**src/rtl/swarm_pkg.sv**
```systemverilog
// Shared types and constants for the RW write-back path.
// Entry structs are sized for the widest supported build; unused bits are constant zero.
package swarm;

    localparam int LOG_RW_WIDTH_DEFAULT = 2;
    localparam logic [31:0] RW_BASE_ADDR = 32'h0000_1000;

    localparam int MAX_TID_W  = 16;
    localparam int MAX_SLOT_W = 16;
    localparam int MAX_OBJ_W  = 512;

    typedef struct packed {
        logic [MAX_TID_W-1:0] thread;
        logic [31:0]          locale;
        logic [MAX_OBJ_W-1:0] object;
    } rw_wb_entry_t;

    typedef struct packed {
        logic [MAX_SLOT_W-1:0] slot;
        logic                  is_restore;
    } finish_entry_t;

endpackage

```
**src/rtl/fifo.sv**
```systemverilog
// Generic first-word-fall-through FIFO; push while full is accepted when a pop happens in the same cycle.
module fifo #(
    parameter int WIDTH     = 8,
    parameter int LOG_DEPTH = 1
) (
    input  logic                 clk,
    input  logic                 rst,
    input  logic                 push,
    input  logic [WIDTH-1:0]     push_data,
    input  logic                 pop,
    output logic [WIDTH-1:0]     head,
    output logic                 empty,
    output logic                 full,
    output logic [LOG_DEPTH:0]   count
);
    localparam int DEPTH = 1 << LOG_DEPTH;

    logic [WIDTH-1:0]     mem [DEPTH];
    logic [LOG_DEPTH-1:0] rd_ptr, wr_ptr;
    logic                 do_push, do_pop;

    assign empty   = (count == '0);
    assign full    = count[LOG_DEPTH];
    assign head    = mem[rd_ptr];
    assign do_pop  = pop & !empty;
    assign do_push = push & (!full | do_pop);

    always_ff @(posedge clk) begin
        if (rst) begin
            rd_ptr <= '0;
            wr_ptr <= '0;
            count  <= '0;
            for (int i = 0; i < DEPTH; i++) mem[i] <= '0;
        end else begin
            if (do_push) begin
                mem[wr_ptr] <= push_data;
                wr_ptr      <= wr_ptr + 1'b1;
            end
            if (do_pop) rd_ptr <= rd_ptr + 1'b1;
            case ({do_push, do_pop})
                2'b10:   count <= count + 1'b1;
                2'b01:   count <= count - 1'b1;
                default: count <= count;
            endcase
        end
    end
endmodule

```
**src/rtl/rw_writeback_unit_lane_pack.sv**
```systemverilog
// Maps an object write onto a 64-byte data-array line: line address, replicated data, byte strobes.
module rw_wb_lane_pack import swarm::*; #(
    parameter int LOG_RW_WIDTH = LOG_RW_WIDTH_DEFAULT
) (
    input  logic [31:0]                  base_addr,
    input  logic [31:0]                  locale,
    input  logic [(8<<LOG_RW_WIDTH)-1:0] object,
    output logic [31:0]                  waddr,
    output logic [511:0]                 wdata,
    output logic [63:0]                  wstrb
);
    localparam int BYTES = 1 << LOG_RW_WIDTH;
    localparam int LANES = 64 / BYTES;
    localparam logic [63:0] OBJ_STRB = ~64'd0 >> (64 - BYTES);

    logic [31:0] byte_addr;
    logic [5:0]  lane;

    assign byte_addr = base_addr + (locale << LOG_RW_WIDTH);
    assign waddr     = {byte_addr[31:6], 6'b0};
    assign wdata     = {LANES{object}};
    assign wstrb     = OBJ_STRB << (32'(lane) * BYTES);

    generate
        if (LOG_RW_WIDTH == 6) begin : g_one_lane
            assign lane = '0;
        end else begin : g_lanes
            assign lane = 6'(locale[5-LOG_RW_WIDTH:0]);
        end
    endgenerate
endmodule

```
**src/rtl/rw_writeback_unit.sv**
```systemverilog
// RW worker commit stage: queues object writes to L2, tracks in-flight writes, unlocks threads, notifies CQ.
// Optional drain/flush handshake is built when RW_WB_FLUSH_EN is defined.
module rw_writeback_unit import swarm::*; #(
    parameter int LOG_RW_WIDTH    = LOG_RW_WIDTH_DEFAULT,
    parameter int WQ_LOG_DEPTH    = 2,
    parameter int FQ_LOG_DEPTH    = 1,
    parameter int MAX_OUTSTANDING = 8,
    parameter int TID_W           = 4,
    parameter int SLOT_W          = 6
) (
    input  logic                         clk,
    input  logic                         rst,
    input  logic                         req_valid,
    output logic                         req_ready,
    input  logic                         req_wen,
    input  logic                         req_restore,
    input  logic [31:0]                  req_locale,
    input  logic [TID_W-1:0]             req_thread,
    input  logic [SLOT_W-1:0]            req_slot,
    input  logic [(8<<LOG_RW_WIDTH)-1:0] req_data,
    input  logic [31:0]                  cfg_base_addr,
    output logic                         wvalid,
    input  logic                         wready,
    output logic [31:0]                  waddr,
    output logic [511:0]                 wdata,
    output logic [63:0]                  wstrb,
    output logic [TID_W-1:0]             wid,
    input  logic                         bvalid,
    output logic                         bready,
    input  logic [TID_W-1:0]             bid,
    output logic                         unlock_valid,
    output logic [TID_W-1:0]             unlock_thread,
`ifdef RW_WB_FLUSH_EN
    input  logic                         flush_req,
    output logic                         flush_done,
`endif
    output logic                         finish_valid,
    input  logic                         finish_ready,
    output logic [SLOT_W-1:0]            finish_slot,
    output logic                         finish_is_restore,
    output logic [7:0]                   outstanding
);
    localparam int OBJ_W = 8 << LOG_RW_WIDTH;

    rw_wb_entry_t          wq_in, wq_head;
    finish_entry_t         fq_in, fq_head;
    logic                  wq_empty, wq_full, fq_empty, fq_full;
    logic [WQ_LOG_DEPTH:0] wq_count;
    logic [FQ_LOG_DEPTH:0] fq_count;
    logic                  is_write, under_cap, flush_block, wfire, bfire;
    logic [31:0]           head_addr;
    logic [511:0]          head_data;
    logic [63:0]           head_strb;
    logic                  unused_bits;

    assign is_write  = req_wen | req_restore;
    // Queued writes count against the cap too, so the limit holds once they issue.
    assign under_cap = (10'(wq_count) + 10'(outstanding)) < 10'(MAX_OUTSTANDING);
    assign req_ready = req_valid & !fq_full & !flush_block
                     & (!is_write | (!wq_full & under_cap));

    assign wq_in = '{thread: MAX_TID_W'(req_thread), locale: req_locale,
                     object: MAX_OBJ_W'(req_data)};
    assign fq_in = '{slot: MAX_SLOT_W'(req_slot), is_restore: req_restore};

    fifo #(.WIDTH($bits(rw_wb_entry_t)), .LOG_DEPTH(WQ_LOG_DEPTH)) u_wq (
        .clk(clk), .rst(rst), .push(req_ready & is_write), .push_data(wq_in),
        .pop(wready), .head(wq_head), .empty(wq_empty), .full(wq_full), .count(wq_count)
    );

    fifo #(.WIDTH($bits(finish_entry_t)), .LOG_DEPTH(FQ_LOG_DEPTH)) u_fq (
        .clk(clk), .rst(rst), .push(req_ready), .push_data(fq_in),
        .pop(finish_ready), .head(fq_head), .empty(fq_empty), .full(fq_full), .count(fq_count)
    );

    rw_wb_lane_pack #(.LOG_RW_WIDTH(LOG_RW_WIDTH)) u_pack (
        .base_addr(cfg_base_addr), .locale(wq_head.locale), .object(wq_head.object[OBJ_W-1:0]),
        .waddr(head_addr), .wdata(head_data), .wstrb(head_strb)
    );

    assign wvalid            = !wq_empty;
    assign wid               = wq_head.thread[TID_W-1:0];
    assign waddr             = wvalid ? head_addr : '0;
    assign wdata             = wvalid ? head_data : '0;
    assign wstrb             = wvalid ? head_strb : '0;
    assign finish_valid      = !fq_empty;
    assign finish_slot       = fq_head.slot[SLOT_W-1:0];
    assign finish_is_restore = fq_head.is_restore;
    assign unused_bits       = ^{wq_head, fq_head, fq_count};

    // One unlock port: a no-write commit wins and holds off the response for a cycle.
    always_comb begin
        bready        = 1'b0;
        unlock_valid  = 1'b0;
        unlock_thread = bid;
        if (req_ready & !is_write) begin
            unlock_valid  = 1'b1;
            unlock_thread = req_thread;
        end else begin
            bready       = bvalid & (outstanding != 8'd0);
            unlock_valid = bready;
        end
    end

    assign wfire = wvalid & wready;
    assign bfire = bvalid & bready;

    always_ff @(posedge clk) begin
        if (rst)                 outstanding <= '0;
        else if (wfire & !bfire) outstanding <= outstanding + 8'd1;
        else if (bfire & !wfire) outstanding <= outstanding - 8'd1;
    end

`ifdef RW_WB_FLUSH_EN
    typedef enum logic {FL_IDLE, FL_DRAIN} flush_state_t;
    flush_state_t fl_state, fl_next;
    logic         drained;

    assign drained     = wq_empty & fq_empty & (outstanding == 8'd0) & !flush_req;
    assign flush_block = (fl_state == FL_DRAIN);

    always_ff @(posedge clk) begin
        if (rst) fl_state <= FL_IDLE;
        else     fl_state <= fl_next;
    end

    always_comb begin
        fl_next    = fl_state;
        flush_done = 1'b0;
        case (fl_state)
            FL_IDLE:  if (flush_req) fl_next = FL_DRAIN;
            FL_DRAIN: if (drained) begin
                fl_next    = FL_IDLE;
                flush_done = 1'b1;
            end
            default:  fl_next = FL_IDLE;
        endcase
    end
`else
    assign flush_block = 1'b0;
`endif
endmodule

```
**config.mk**
```make
export PLATFORM = asap7
export DESIGN_NAME = rw_writeback_unit
export DESIGN_NICKNAME = d
export VERILOG_FILES = /design/src/rtl/swarm_pkg.sv /design/src/rtl/fifo.sv /design/src/rtl/rw_writeback_unit_lane_pack.sv /design/src/rtl/rw_writeback_unit.sv
export SDC_FILE = /design/constraint.sdc
export NUM_CORES = 1
export LEC_CHECK = 0
export BUFFER_PORTS_ARGS = -buffer_cell BUFx2_ASAP7_75t_R
export CORE_AREA = 1 1 24.9 25.1
export CORNER = TC
export CTS_CLUSTER_DIAMETER = 8
export DETAILED_ROUTE_END_ITERATION = 7
export DIE_AREA = 0 0 25.9 26.1
export MAX_ROUTING_LAYER = M5
export PLACE_DENSITY = 0.79
export SLEW_MARGIN = 20
export SYNTH_ARGS = -nofsm -noshare
export SYNTH_HDL_FRONTEND = slang
export SYNTH_SLANG_ARGS = --single-unit
```
**constraint.sdc**
```tcl
# times in ps, capacitances in fF
create_clock -name clk -period 590 [get_ports clk]
set_clock_uncertainty 20 [all_clocks]
set_input_delay 88.5 -clock clk [delete_from_list [all_inputs] [get_ports clk]]
set_output_delay 88.5 -clock clk [all_outputs]
set_load 10 [all_outputs]
```
# ---- Word level (Yosys, flattened, before mapping)
# Memory sizes are Yosys's and may differ from the RTL's. A register that Yosys moved wholly into a read port is not among the register bits.
# Cells that the tools add are included.
dict set report op_classes {
  n_eq_ne 4
  muxes 28
  addsub 12
  order_cmp 1
  shift 1
  reduce_logical 15
  bitwise_logic 17
}
# cell count
set ops {}
lappend ops {{512-bit two-way mux} 1}
lappend ops {{68-bit two-way mux} 1}
lappend ops {{68-bit OR reduction} 1}
lappend ops {{64-bit two-way mux} 1}
lappend ops {{4-bit by 6-bit left shift with 64-bit output (first input constant)} 1}
lappend ops {{32-bit adder} 1}
lappend ops {{32-bit two-way mux} 1}
lappend ops {{8-bit two-way mux} 2}
lappend ops {{1-bit two-way mux} 15}
lappend ops {{1-bit bitwise AND} 13}
lappend ops {{3-bit by 8-bit adder with 9-bit output} 1}
lappend ops {{9-bit by 4-bit less-than comparator with 1-bit output (second input constant)} 1}
lappend ops {{8-bit by 1-bit adder with 8-bit output (second input constant)} 1}
lappend ops {{8-bit nonzero test} 1}
lappend ops {{8-bit by 1-bit subtractor with 8-bit output (second input constant)} 1}
lappend ops {{1-bit zero test} 7}
lappend ops {{7-bit two-way mux} 1}
lappend ops {{7-bit OR reduction} 1}
lappend ops {{2-bit by 1-bit adder with 2-bit output (second input constant)} 3}
lappend ops {{2-bit two-way mux} 3}
lappend ops {{3-bit one-hot mux with 2 select lines} 1}
lappend ops {{2-bit nonzero test} 3}
lappend ops {{2-bit by 1-bit == test with 1-bit output (second input constant)} 2}
lappend ops {{2-bit == test (second input constant)} 2}
lappend ops {{other kinds (9)} 13}
dict set report totals {
  memories 2
  mem_bits_rw 286
  reg_bits 19
}
# name depth word_bits rd rd_clocked_by_memory_dff write_ports line
set memory_table {}
lappend memory_table {u_wq.mem 4 68 1 1 4 fifo.sv:18} ;# logic [WIDTH-1:0] mem [DEPTH];
lappend memory_table {u_fq.mem 2 7 1 1 2 fifo.sv:18}

# ---- Longest topological paths before layout
# Gate-level depths: netlist (run 1).
dict set report logic_depth {
  ltp_word 12
  ltp_mapped 14
}

# ---- Modules after synthesis
# A second synthesis (run 1) with hierarchy kept.
dict set report unflattened {
  hier_cells 13025
  hier_area_um2 1676.219
}
# mod cells_each instances seq_area_each_um2 area_per_inst_um2
set by_module_without_submodules {}
lappend by_module_without_submodules {{fifo at u_wq} 11204 1 655.808 1507.995}
lappend by_module_without_submodules {rw_wb_lane_pack 836 1 0.000 71.777}
lappend by_module_without_submodules {rw_writeback_unit 788 1 2.333 70.509}
lappend by_module_without_submodules {{fifo at u_fq} 197 1 11.372 25.938}

# ---- Worst setup path before layout (run 1)
# Ideal clock, no wire load.
dict set report synth_timing {
  path_kind {register -> output}
  from {register with a tool-made name}
  to {output port waddr[31]}
  path_buffers 3
  stages_incl_launch_ff 11
  t_arrival_ps 415.3
  t_required_ps 481.5
  setup_slack_ps 66.2
  path_cell_list {DFFHQNx1 -> BUFx6f -> BUFx4f -> BUFx3 -> OA211x2 -> AO21x1 -> XOR2x2 -> AND4x1 -> AO221x1 -> OA21x2 -> AND4x1}
}
# item line
set synth_lines {}
lappend synth_lines {{to (decl)} rw_writeback_unit.sv:24} ;# output logic [31:0] waddr,

==> summary.md, run 1 <==
| Metric | Value |
|---|---|
| Post-DP HPWL | 5320 microns |
| Global Route Usage Sum | 0.163 |
| Via count | ~22000 |
| Maximum VDD drop | 4040 uV |
| Leak Pwr | between 0.3 and 0.4 uW |
| Clk root buf | BUFx8 |
| Synthesized cell area | roughly 280 sq um |
| Residual DRC count | 0 |
| Synth top cells by count | 664 x BUFx2, 300 x DFFHQNx1, 290 x OA21x2 |
| Final wirelength | 7430 microns |
| CTS Buffer Depth | 3 |
| CTS Buf Count | 26 |
| Crit share post-route | 1.11 |
| Final hold vios | 0 |
| Max cap viols | 0 |
| Worst hold path type | in -> reg |
| Antenna cells | 0 |
| Crit end category | output port |
| # setup viols final | 22 |
| Clock power share | 0.152 |
| Top cell type's share of synthesized area | 0.310 |
| Switching portion of total power | 0.513 |
| Reg2reg setup slack | ~46 ps |
| WL/cell | around 2.6 microns |
| Register Area | 87.5 sq um |
| Asr flop ratio synth | 0 |
| GP Congestion | about 0.67 |
| Top cell type by total area after synthesis | DFFHQNx1 |
| Crit Path Class | reg -> out |
| #FFs+latches synth | 300 |
| Max frequency | approximately 1.5 GHz |
| Fin util | 0.571 |
| Post-DRT Antenna Nets | 0 |
| Initial Util | 0.498 |
| Area grow syn2layout | 14.8% |
| First-pass GRT wire length | 10900 microns |
| Syn_area_per_cell | about 0.12 sq um |
| Reg power frac | 0.213 |
| M2 WL | around 2600 microns |
| Final instance count without filler cells | 2855 |
| Largest net degree at the start of global routing | between 100 and 150 |
| PD cells | roughly 13000 nW/um^2 |
| Critical Path Source Type | register |
| Clock transition at path regs | 20 ps |
| Final nets | 2782 |
| Die W | about 26 microns |
| Core area | around 570 sq um |
| Die area | approximately 680 sq um |
| Aggregate global routing overflow | 0 |
| Net Sw Power | 2170 uW |
| Pint | 2060 uW |
| First DRT Iteration DRCs | ~460 |
| Num rows | between 80 and 90 |
| Area contributors post-synth | DFFHQNx1 31%, BUFx2 17%, OA21x2 10% |
| # clock sinks | 300 |
| Data required, critical path | between 400 and 500 ps |
| Iteration count of the initial detailed-routing pass | 5 |
| Die Height | 26.1 microns |
| Multi-input logic area | between 100 and 150 sq um |
| Mapped Cells | approximately 2400 |
| Register-to-Register Path Depth | 14 |
| Yosys warnings | 1 |
| Worst r2r dst | outstanding[7]$_SDFFE_PP0P_ |
| Unrepaired setup endpoints after global routing | yes |
| M4 routed WL | 916 microns |
| Layout cell share with drive strength beyond 1 | 0.579 |
| Failing checks | negative setup slack |
| Fill count | between 2000 and 3000 |
| Final-report max-slew violation count | 0 |
| Main synth FF type | DFFHQNx1 |
| Placed cell count | approximately 2700 |
| Worst path arrival time | 549 ps |
| Pin slew with the least headroom to its limit | ~230 ps |
| RR Startpoint | u_fq.count[1]$_SDFFE_PP0P_ |
| Port Buffer Count | ~740 |
| Crit-path max FO | 27 |
| Seq/Total Area, Yosys | 0.310 |
| Most frequent cell after synthesis | BUFx2 |
| Comb pwr share | 0.636 |
| Synth unique cells | 38 |
| WHS Endpoint | u_wq.mem[3][3]$_DFFE_PP_ |
| Hold Crit Depth | 3 |
| Setup ws final | -67.1 ps |
| Max-slew headroom | 0.276 |
| Outcome | complete, but fails checks |
| CTS tree | done |
| Worst skew pair latency | 99 ps |
| H-tree Lvls | 1 |
| I/O pins | between 700 and 800 |
| Total negative slack | -1116 ps |
| Vias in the first global route | approximately 20000 |
| Min-delay src | req_data[3] |
| M3 WL | ~3400 microns |
| Overall power | between 4000 and 5000 uW |
| Final Critical Period | between 600 and 700 ps |
| Drt via density | 7.74 |
flip-flops by register name (all words and copies together), names as in the netlist, named ones only:
register and count:
u_wq.mem 264, u_fq.mem 14, outstanding 8, u_wq.count 3, u_fq.count 2, u_wq.rd_ptr 2
u_wq.wr_ptr 2, u_fq.rd_ptr 1, u_fq.wr_ptr 1
how the worst max path moves through the flow:
stage	start	to	depth (start not counted)
after floorplan	register	waddr[31]	10
after global placement	register	waddr[31]	9
after detailed placement	register	waddr[31]	9
after CTS	register	waddr[26]	12
after global routing	register	waddr[26]	12
final	register	waddr[25]	11
per-stage QoR:
stage	setup slack [ps]	hold WS, ps	area [sq um]
3_3_place_gp	6.54	45.1	297
2_1_floorplan	66.2	43.6	282
6_report	-67.1	9.94	324
5_1_grt	-81.3	3.80	324
4_1_cts	-63.1	1.60	322
3_5_place_dp	6.00	45.5	297
routing by layer:
metal,GRT usage,vias to the layer above,share of wire
M7,-,-,0
M6,-,0,0
M5,0.0521,0,0.069
M4,0.0417,481,0.12
M3,0.250,1809,0.46
M2,0.267,11600,0.34
M1,-,8179,-
what timing repair did:
item / 4_1_cts / 5_1_grt
setup endpoints to repair: 25 / 41
hold buffers: 73 / 1
setup buffers: 16 / 9
hold endpoints to repair: 268 / 4
cloned: 4 / 0
pin swaps: 35 / 18
gates resized for setup: 107 / 14
critical path: stages, from the launching register on:
cell and delay (ps):
DFFHQNx3 72, BUFx6f 29, BUFx24 29, OA211x2 48
OR2x2 28, XOR2x2 39, AND4x1 26, AO221x1 39
AND2x2 28, OR5x1 50, OAI21x1 15, BUFx6f 28
kinds of logic (layout without fill, tap and decap cells):
family | count (synthesis) | in the layout | share of synthesized area
other | 1 | 6 | 0.000155
DFF | 300 | 300 | 0.310
adders and majority gates | 25 | 25 | 0.0124
xor gates and xnor gates | 29 | 29 | 0.0165
and+or+nand+nor | 402 | 402 | 0.129
AOI/OAI and AO/OA | 830 | 830 | 0.332
buffers and inverters | 832 | 1087 | 0.200
power groups by stage:
stage / combinational [uW] / clock (uW) / sequential [uW]
final: 2690 / 642 / 899
after global routing: 2760 / 666 / 905
after CTS: 2660 / 646 / 900
after detailed placement: 2550 / 0 / 921
after global placement: 2540 / 0 / 918
after floorplan: 2300 / 0 / 909
layout make-up:
cell class / count / area share
Clock buffer: 31 / 0.0277
Clock inverter: 15 / 0.0137
Inverter: 159 / 0.0217
Multi-Input combinational cell: 1286 / 0.429
Sequential cell: 300 / 0.270
Tap cell: 176 / 0.0158
Tie cell: 6 / 0.000810
Timing Repair Buffer: 882 / 0.221
cell usage in the layout (no fill, tap or decap), types with 5 or more instances in the layout:
cell and count:
OR3x1 41, BUFx16f 26, DFFHQNx1 298, XOR2x2 14, BUFx10 5, NOR3x1 9, OA21x2 290, AND4x1 22
OAI21x1 244, XNOR2x2 15, AND2x4 8, OR2x2 38, AO31x2 5, OR4x1 5, AOI211x1 5, MAJx2 22
NOR2x1 15, BUFx2 792, AO21x1 50, AO221x1 10, AND3x1 41, OA211x2 139, BUFx6f 31, AO22x1 67
INVx1 156, BUFx3 36, AOI21x1 6, TIELOx1 6, AND2x2 66, NAND2x1 145, BUFx12f 9
No activity file was read; power rests on OpenSTA's default activity.
==> run 2, diff against run 1 <==
--- a/config.mk
+++ b/config.mk
@@ -11,6 +11,7 @@
 export CTS_CLUSTER_DIAMETER = 8
 export DETAILED_ROUTE_END_ITERATION = 7
 export DIE_AREA = 0 0 25.9 26.1
+export GPL_TIMING_DRIVEN = 0
 export MAX_ROUTING_LAYER = M5
 export PLACE_DENSITY = 0.79
 export SLEW_MARGIN = 20
==> run 2 against run 1 <==
The flow still finishes with violations (negative setup slack); global-route usage rose by 3.8 points; sequential power barely moved; sequential share of layout area fell by 2.9 points; highest routed layer unchanged.
==> summary.md, run 2 (synthesis results as in run 1) <==
| Metric | Value |
|---|---|
| Outcome | complete, but fails checks (unchanged) |
| First DRT Iteration DRCs | 482 (was 463) |
| Data required, critical path | 482 ps (about the same) |
| Most frequent cells in the layout | 1358 x BUFx2, 317 x OA21x2, 300 x DFFHQNx1 (was 792 x BUFx2, 298 x DFFHQNx1, 290 x OA21x2) |
| Final Critical Period | 642 ps (was 657 ps) |
| Layout cell share with drive strength beyond 1 | 0.656 (was 0.579) |
| Crit share post-route | 1.09 (was 1.11) |
| I/O pins | 754 (unchanged) |
| Post-DRT Antenna Nets | 0 (unchanged) |
| Leak Pwr | 0.441 uW (was 0.369 uW) |
| RR Startpoint | u_wq.count[0]$_SDFFE_PP0P_ (was u_fq.count[1]$_SDFFE_PP0P_) |
| Max frequency | 1.56 GHz (was 1.52 GHz) |
| Num rows | 88 (unchanged) |
| Crit-path max FO | 10 (was 27) |
| Max FFs per register | 264 (unchanged) |
| Port Buffer Count | 742 (was 743) |
| Clk root buf | BUFx8 (unchanged) |
| GP Congestion | 0.700 (was 0.672) |
| # setup viols final | 22 (unchanged) |
| Maximum VDD drop | 3620 uV (was 4040 uV) |
| CTS Buf Count | 20 (was 26) |
| Worst r2r dst | outstanding[7]$_SDFFE_PP0P_ (unchanged) |
| Post-DP HPWL | 6960 microns (was 5320 microns) |
| First-pass GRT wire length | 13000 microns (was 10900 microns) |
| Max cap viols | 0 (unchanged) |
| Pin slew with the least headroom to its limit | 89.5 ps (was 232 ps) |
| Clock transition at path regs | 16 ps (was 20 ps) |
| WHS Endpoint | u_wq.mem[3][30]$_DFFE_PP_ (was u_wq.mem[3][3]$_DFFE_PP_) |
| Core area | 567 sq um (unchanged) |
| Min-delay src | req_data[30] (was req_data[3]) |
| Setup ws final | -52.1 ps (was -67.1 ps) |
| Vias in the first global route | 22700 (was 20400) |
| Die area | 676 sq um (unchanged) |
| Final wirelength | 9210 microns (was 7430 microns) |
| Critical Path Source Type | register (unchanged) |
| Largest regs | u_wq.mem x264, u_fq.mem x14, outstanding x8 (unchanged) |
| Reg power frac | 0.205 (was 0.213) |
| Worst path arrival time | 534 ps (was 549 ps) |
| Worst hold path type | in -> reg (unchanged) |
| CTS Buffer Depth | 3 (unchanged) |
| # clock sinks | 300 (unchanged) |
| Place WS | -10.7 ps (was 6.00 ps) |
| Die Height | 26.1 microns (unchanged) |
| Die W | 25.9 microns (unchanged) |
| Switching portion of total power | 0.508 (was 0.513) |
| Comb pwr share | 0.685 (was 0.636) |
| Most common cell after layout, fill and taps aside | BUFx2 (unchanged) |
| Total negative slack | -863 ps (was -1116 ps) |
| Via count | 25600 (was 22100) |
| Final hold vios | 0 (unchanged) |
| Initial Util | 0.498 (unchanged) |
| Aggregate global routing overflow | 0 (unchanged) |
| Register Area | 87.5 sq um (about the same) |
| Worst skew pair latency | 91 ps (was 99 ps) |
| PD cells | 12100 nW/um^2 (was 13100 nW/um^2) |
| Drt via density | 7.39 (was 7.74) |
| Reg with most FFs | u_wq.mem (unchanged) |
| Register-to-Register Path Depth | 14 (unchanged) |
| Pint | 2160 uW (was 2060 uW) |
| Global Route Usage Sum | 0.201 (was 0.163) |
| Final nets | 3389 (was 2782) |
| Hold Crit Depth | 2 (was 3) |
| Max-slew headroom | 0.720 (was 0.276) |
| Residual DRC count | 0 (unchanged) |
| WL/cell | 2.67 microns (was 2.60 microns) |
| Reg2reg setup slack | 19 ps (was 46 ps) |
| Unrepaired setup endpoints after global routing | yes (unchanged) |
| Antenna cells | 0 (unchanged) |
| Area grow syn2layout | 28.8% (was 14.8%) |
| Final-report max-slew violation count | 0 (unchanged) |
| Clock power share | 0.111 (was 0.152) |
| Fill count | 2906 (was 2676) |
| Iteration count of the initial detailed-routing pass | 6 (was 5) |
| Crit end category | output port (unchanged) |
| Largest net degree at the start of global routing | 23 (was 106) |
| Crit Path Class | reg -> out (unchanged) |
| Multi-input logic area | 142 sq um (was 139 sq um) |
| Net Sw Power | 2230 uW (was 2170 uW) |
| H-tree Lvls | 1 (unchanged) |
| CTS tree | done (unchanged) |
| Failing checks | negative setup slack (unchanged) |
==> run 2: cell count changes in the layout (fill, tap and decap cells not counted), sizes merged <==
cell     previous run  this run
INV               164       162
CKINVDC            10         5
BUF               913      1494
OA21              290       317
==> run 2: critical path: stages (launching register included) <==
cell and delay, ps:
DFFHQNx1 69, BUFx6f 36, BUFx12f 24, OA211x2 36
OR3x1 39, OA211x2 43, AND2x2 23, OA211x2 44
OA211x2 37, OR5x1 47, OAI21x1 12, BUFx6f 24
==> run 2: area by class of cell <==
type                       count  share of cell area
inverter                     159              0.0194
tap                          176              0.0141
clock inverter                 8             0.00542
clock buffer                  26              0.0188
multi-input combinational   1313               0.390
sequential                   300               0.241
timing repair buffer         795               0.171
buffer                       673               0.140
tie                            6            0.000722
==> run 2: how the worst max path moves through the flow <==
| stage | startpoint | end | slack (ps) | cells past startpoint |
|---|---|---|---|---|
| 5_1_grt | register | waddr[30] | -66 | 12 |
| 4_1_cts | register | waddr[26] | -46 | 12 |
| 3_5_place_dp | u_wq.count[0]$_SDFFE_PP0P_ | outstanding[7]$_SDFFE_PP0P_ | -11 | 14 |
| 6_report | register | waddr[29] | -52 | 11 |
| 3_3_place_gp | u_wq.count[1]$_SDFFE_PP0P_ | outstanding[7]$_SDFFE_PP0P_ | -3 | 14 |
| 2_1_floorplan | register | waddr[31] | 66 | 10 |
==> run 2: layer usage <==
layer  global-route usage  wire length (microns)  part of all wire  vias up
M1                      -                      -                 -     9441
M2                  0.329                   3050              0.33    13500
M3                  0.312                   4270              0.46     2095
M4                 0.0611                   1340              0.15      487
M5                 0.0509                    545             0.059        0
M6                      -                      0                 0        0
M7                      -                      0                 0        -
==> run 2: through the flow <==
stage / util / std cells / area (sq um) / hold slack (ps) / power, uW
final: 0.641 / 3456 / 363 / 3.82 / 4390
after global routing: 0.641 / 3456 / 363 / 0.141 / 4480
after CTS: 0.637 / 3443 / 361 / 0.726 / 4350
after detailed placement: 0.602 / 3342 / 342 / 45.5 / 3730
after global placement: 0.602 / 3342 / 342 / 45.0 / 3710
after floorplan: - / 2424 / 282 / 43.6 / 3210
==> run 2: what timing repair did <==
item / CTS / global route
setup buffers: 37 / 4
gates cloned: 25 / 4
endpoints found under the hold margin: 5 / 5
pin swaps: 86 / 34
hold buffers: 5 / 5
endpoints found under the setup margin: 536 / 399
resized for setup: 148 / 32
==> run 2: power groups by stage <==
stage                     combinational, uW  sequential, uW  clock, uW
after floorplan                        2300             909          0
after global placement                 2790             916          0
after detailed placement               2810             918          0
after CTS                              2970             898        484
after global routing                   3080             903        502
final                                  3000             898        485
==> run 3, diff against run 2 <==
--- a/config.mk
+++ b/config.mk
@@ -5,15 +5,17 @@
 export SDC_FILE = /design/constraint.sdc
 export NUM_CORES = 1
 export LEC_CHECK = 0
+export ABC_AREA = 1
 export BUFFER_PORTS_ARGS = -buffer_cell BUFx2_ASAP7_75t_R
-export CORE_AREA = 1 1 24.9 25.1
+export CORE_MARGIN = 1
+export CORE_UTILIZATION = 54
 export CORNER = TC
 export CTS_CLUSTER_DIAMETER = 8
 export DETAILED_ROUTE_END_ITERATION = 7
-export DIE_AREA = 0 0 25.9 26.1
 export GPL_TIMING_DRIVEN = 0
 export MAX_ROUTING_LAYER = M5
-export PLACE_DENSITY = 0.79
+export PLACE_DENSITY = 0.84
+export SETUP_SLACK_MARGIN = 2.0
 export SLEW_MARGIN = 20
 export SYNTH_ARGS = -nofsm -noshare
 export SYNTH_HDL_FRONTEND = slang
==> run 3 against run 2 <==
The flow still finishes with violations (negative setup slack); count of clock-buffer cells in the layout down 1; sequential power down 17%; maximum frequency up 7.0%; routed wire length up 3.9%; utilization up 5.9 points; synthesized area up 11%; critical path depth up 5; sequential cell count unchanged.
==> summary.md, run 3 <==
| Metric | Value |
|---|---|
| Area contributors post-synth | DFFHQNx1 28%, BUFx2 14%, AOI21x1 7.5% (was DFFHQNx1 31%, BUFx2 17%, OA21x2 10%) |
| PD cells | 11000 nW/um^2 (was 12100 nW/um^2) |
| Final hold vios | 0 (unchanged) |
| Most common cell after layout, fill and taps aside | BUFx2 (unchanged) |
| Main synth FF type | DFFHQNx1 (unchanged) |
| Most frequent cell after synthesis | BUFx2 (unchanged) |
| Initial Util | 0.544 (was 0.498) |
| CTS tree | done (unchanged) |
| Post-DRT Antenna Nets | 0 (unchanged) |
| Leak Pwr | 0.476 uW (was 0.441 uW) |
| Max-slew headroom | 0.727 (was 0.720) |
| Final instance count without filler cells | 3894 (was 3456) |
| Worst skew pair latency | 89 ps (was 91 ps) |
| GP Congestion | 0.697 (was 0.700) |
| Crit end category | output port (unchanged) |
| End point of the critical path | waddr[31] (was waddr[29]) |
| Num rows | 89 (was 88) |
| Most frequent cells in the layout | 1012 x BUFx2, 423 x INVx1, 397 x BUFx3 (was 1358 x BUFx2, 317 x OA21x2, 300 x DFFHQNx1) |
| Largest regs | u_wq.mem x264, u_fq.mem x14, outstanding x8 (unchanged) |
| Core area | 579 sq um (was 567 sq um) |
| Pin slew with the least headroom to its limit | 87.4 ps (was 89.5 ps) |
| Die W | 26.1 microns (was 25.9 microns) |
| Total negative slack | -92.2 ps (was -863 ps) |
| CTS Buffer Depth | 3 (unchanged) |
| Die Height | 26.1 microns (about the same) |
| Maximum VDD drop | 3720 uV (was 3620 uV) |
| Final-report max-slew violation count | 0 (unchanged) |
| Asr flop ratio synth | 0 (unchanged) |
| Port Buffer Count | 743 (was 742) |
| # clock sinks | 300 (unchanged) |
| Top cell type by total area after synthesis | DFFHQNx1 (unchanged) |
| Syn_area_per_cell | 0.111 sq um (was 0.117 sq um) |
| Via count | 27300 (was 25600) |
| I/O pins | 754 (unchanged) |
| Worst hold path type | in -> reg (unchanged) |
| Final Critical Period | 600 ps (was 642 ps) |
| Crit-path max FO | 9 (was 10) |
| WL/cell | 2.46 microns (was 2.67 microns) |
| Crit Path Class | reg -> out (unchanged) |
| Seq/Total Area, Yosys | 0.278 (was 0.310) |
| Clock transition at path regs | 22 ps (was 16 ps) |
| Outcome | complete, but fails checks (unchanged) |
| Worst Hold Margin | 2.66 ps (was 3.82 ps) |
| Fin util | 0.700 (was 0.641) |
| Fill count | 2961 (was 2906) |
| Reg2reg setup slack | 62 ps (was 19 ps) |
| Residual DRC count | 0 (unchanged) |
| Aggregate global routing overflow | 0 (unchanged) |
| Vias in the first global route | 24500 (was 22700) |
| Failing checks | negative setup slack (unchanged) |
| Placed cell count | 3750 (was 3342) |
| First-pass GRT wire length | 13700 microns (was 13000 microns) |
| Yosys warnings | 1 (unchanged) |
| First DRT Iteration DRCs | 493 (was 482) |
| Global Route Usage Sum | 0.211 (was 0.201) |
| Layout cell share with drive strength beyond 1 | 0.473 (was 0.656) |
| Critical Path Source Type | register (unchanged) |
| Multi-input logic area | 155 sq um (was 142 sq um) |
| Data required, critical path | 482 ps (about the same) |
| Register-to-Register Path Depth | 14 (unchanged) |
| Final nets | 3827 (was 3389) |
| Crit share post-route | 1.02 (was 1.09) |
| Reg with most FFs | u_wq.mem (unchanged) |
| Post-DP HPWL | 7620 microns (was 6960 microns) |
| Worst path arrival time | 492 ps (was 534 ps) |
| Max FFs per register | 264 (unchanged) |
| Iteration count of the initial detailed-routing pass | 5 (was 6) |
| RR Startpoint | u_wq.count[1]$_SDFFE_PP0P_ (was u_wq.count[0]$_SDFFE_PP0P_) |
| Top cell type's share of synthesized area | 0.278 (was 0.310) |
| Setup ws final | -10.3 ps (was -52.1 ps) |
| # setup viols final | 17 (was 22) |
| Worst r2r dst | outstanding[7]$_SDFFE_PP0P_ (unchanged) |
| Synthesized cell area | 315 sq um (was 282 sq um) |
| Max cap viols | 0 (unchanged) |
| Synth unique cells | 39 (was 38) |
| #FFs+latches synth | 300 (unchanged) |
| Unrepaired setup endpoints after global routing | yes (unchanged) |
| Mapped Cells | 2824 (was 2419) |
| H-tree Lvls | 1 (unchanged) |
| CTS Buf Count | 18 (was 20) |
| Clk root buf | BUFx8 (unchanged) |
| Area grow syn2layout | 28.7% (was 28.8%) |
| Final wirelength | 9570 microns (was 9210 microns) |
| Largest net degree at the start of global routing | 27 (was 23) |
| Max frequency | 1.67 GHz (was 1.56 GHz) |
| Synth top cells by count | 610 x BUFx2, 433 x INVx1, 300 x DFFHQNx1 (was 664 x BUFx2, 300 x DFFHQNx1, 290 x OA21x2) |
| Place WS | 16.2 ps (was -10.7 ps) |
| Drt via density | 7.01 (was 7.39) |
| Register Area | 87.5 sq um (unchanged) |
| Die area | 683 sq um (was 676 sq um) |
| Antenna cells | 0 (unchanged) |
-- run 3: cell count changes in the layout (fill, tap and decap cells not counted), moves of 155 or more --
cell / before / now
AOI21x1: 6 / 202
BUFx2: 1358 / 1012
BUFx3: 63 / 397
INVx1: 156 / 423
NOR2x1: 15 / 170
OA21x2: 317 / 40
-- run 3: area by class of cell --
type / instances / area share
buffer: 674 / 0.140
clock buffer: 25 / 0.0168
clock inverter: 5 / 0.00277
inverter: 443 / 0.0490
multi-input combinational: 1406 / 0.384
sequential: 300 / 0.216
tap: 178 / 0.0128
tie: 6 / 0.000648
timing repair buffer: 857 / 0.178
-- run 3: metrics by stage --
step           area (sq um)  total power, uW
6_report                405             4470
3_5_place_dp            374             3770
4_1_cts                 400             4420
5_1_grt                 405             4570
2_1_floorplan           315             3190
3_3_place_gp            374             3760
-- run 3: power breakdown --
| group | total, uW | switching [uW] | internal (uW) |
|---|---|---|---|
| Combinational | 3250 | 2180 | 1070 |
| Sequential | 746 | 47.0 | 699 |
| Clock | 480 | 229 | 251 |
-- run 3: what timing repair did --
item / CTS / global route
gates cloned: 0 / 2
hold buffers: 0 / 3
endpoints found under the hold margin: 0 / 3
endpoints found under the setup margin: 533 / 505
pin swaps: 83 / 36
setup buffers: 84 / 25
resized for setup: 410 / 71
-- run 3: how the worst min path moves through the flow --
stage,start,end,cells past startpoint
6_report,req_locale[19],u_wq.mem[3][51]$_DFFE_PP_,2
5_1_grt,req_slot[5],u_fq.mem[0][6]$_SDFFCE_PN0P_,2
4_1_cts,req_data[11],u_wq.mem[3][11]$_DFFE_PP_,2
3_5_place_dp,u_wq.mem[0][2]$_SDFFCE_PN0P_,u_wq.mem[0][2]$_SDFFCE_PN0P_,1
3_3_place_gp,u_wq.mem[0][20]$_SDFFCE_PN0P_,u_wq.mem[0][20]$_SDFFCE_PN0P_,1
2_1_floorplan,u_wq.mem[0][0]$_SDFFCE_PN0P_,u_wq.mem[0][0]$_SDFFCE_PN0P_,1
-- run 3: logic make-up after synthesis --
| family | Yosys count | share of synthesized area |
|---|---|---|
| and+or+nand+nor | 516 | 0.157 |
| AOI/OAI and AO/OA | 874 | 0.320 |
| xor gates and xnor gates | 13 | 0.00663 |
| other | 1 | 0.000139 |
| buffers and inverters | 1117 | 0.237 |
| adders and majority gates | 3 | 0.00195 |
| DFF | 300 | 0.278 |
-- run 3: per-layer routing --
layer | wire (microns) | global-route usage
M6 | 0 | -
M4 | 1500 | 0.0632
M7 | 0 | -
M3 | 4530 | 0.334
M5 | 469 | 0.0397
M2 | 3070 | 0.351
-- run 3: critical path, cell delays in order, from the launching register on --
cell      delay [ps]
DFFHQNx1          53
BUFx12            35
BUFx6f            27
NAND2x1           21
INVx1             13
NOR2x1            14
OAI21x1           22
NAND2x2           30
NOR2x2            23
INVx1             16
NOR2x1            23
NAND2x1           23
NOR2x1            21
OAI21x1           20
NAND3x1           12
AOI21x1           16
BUFx6f            27
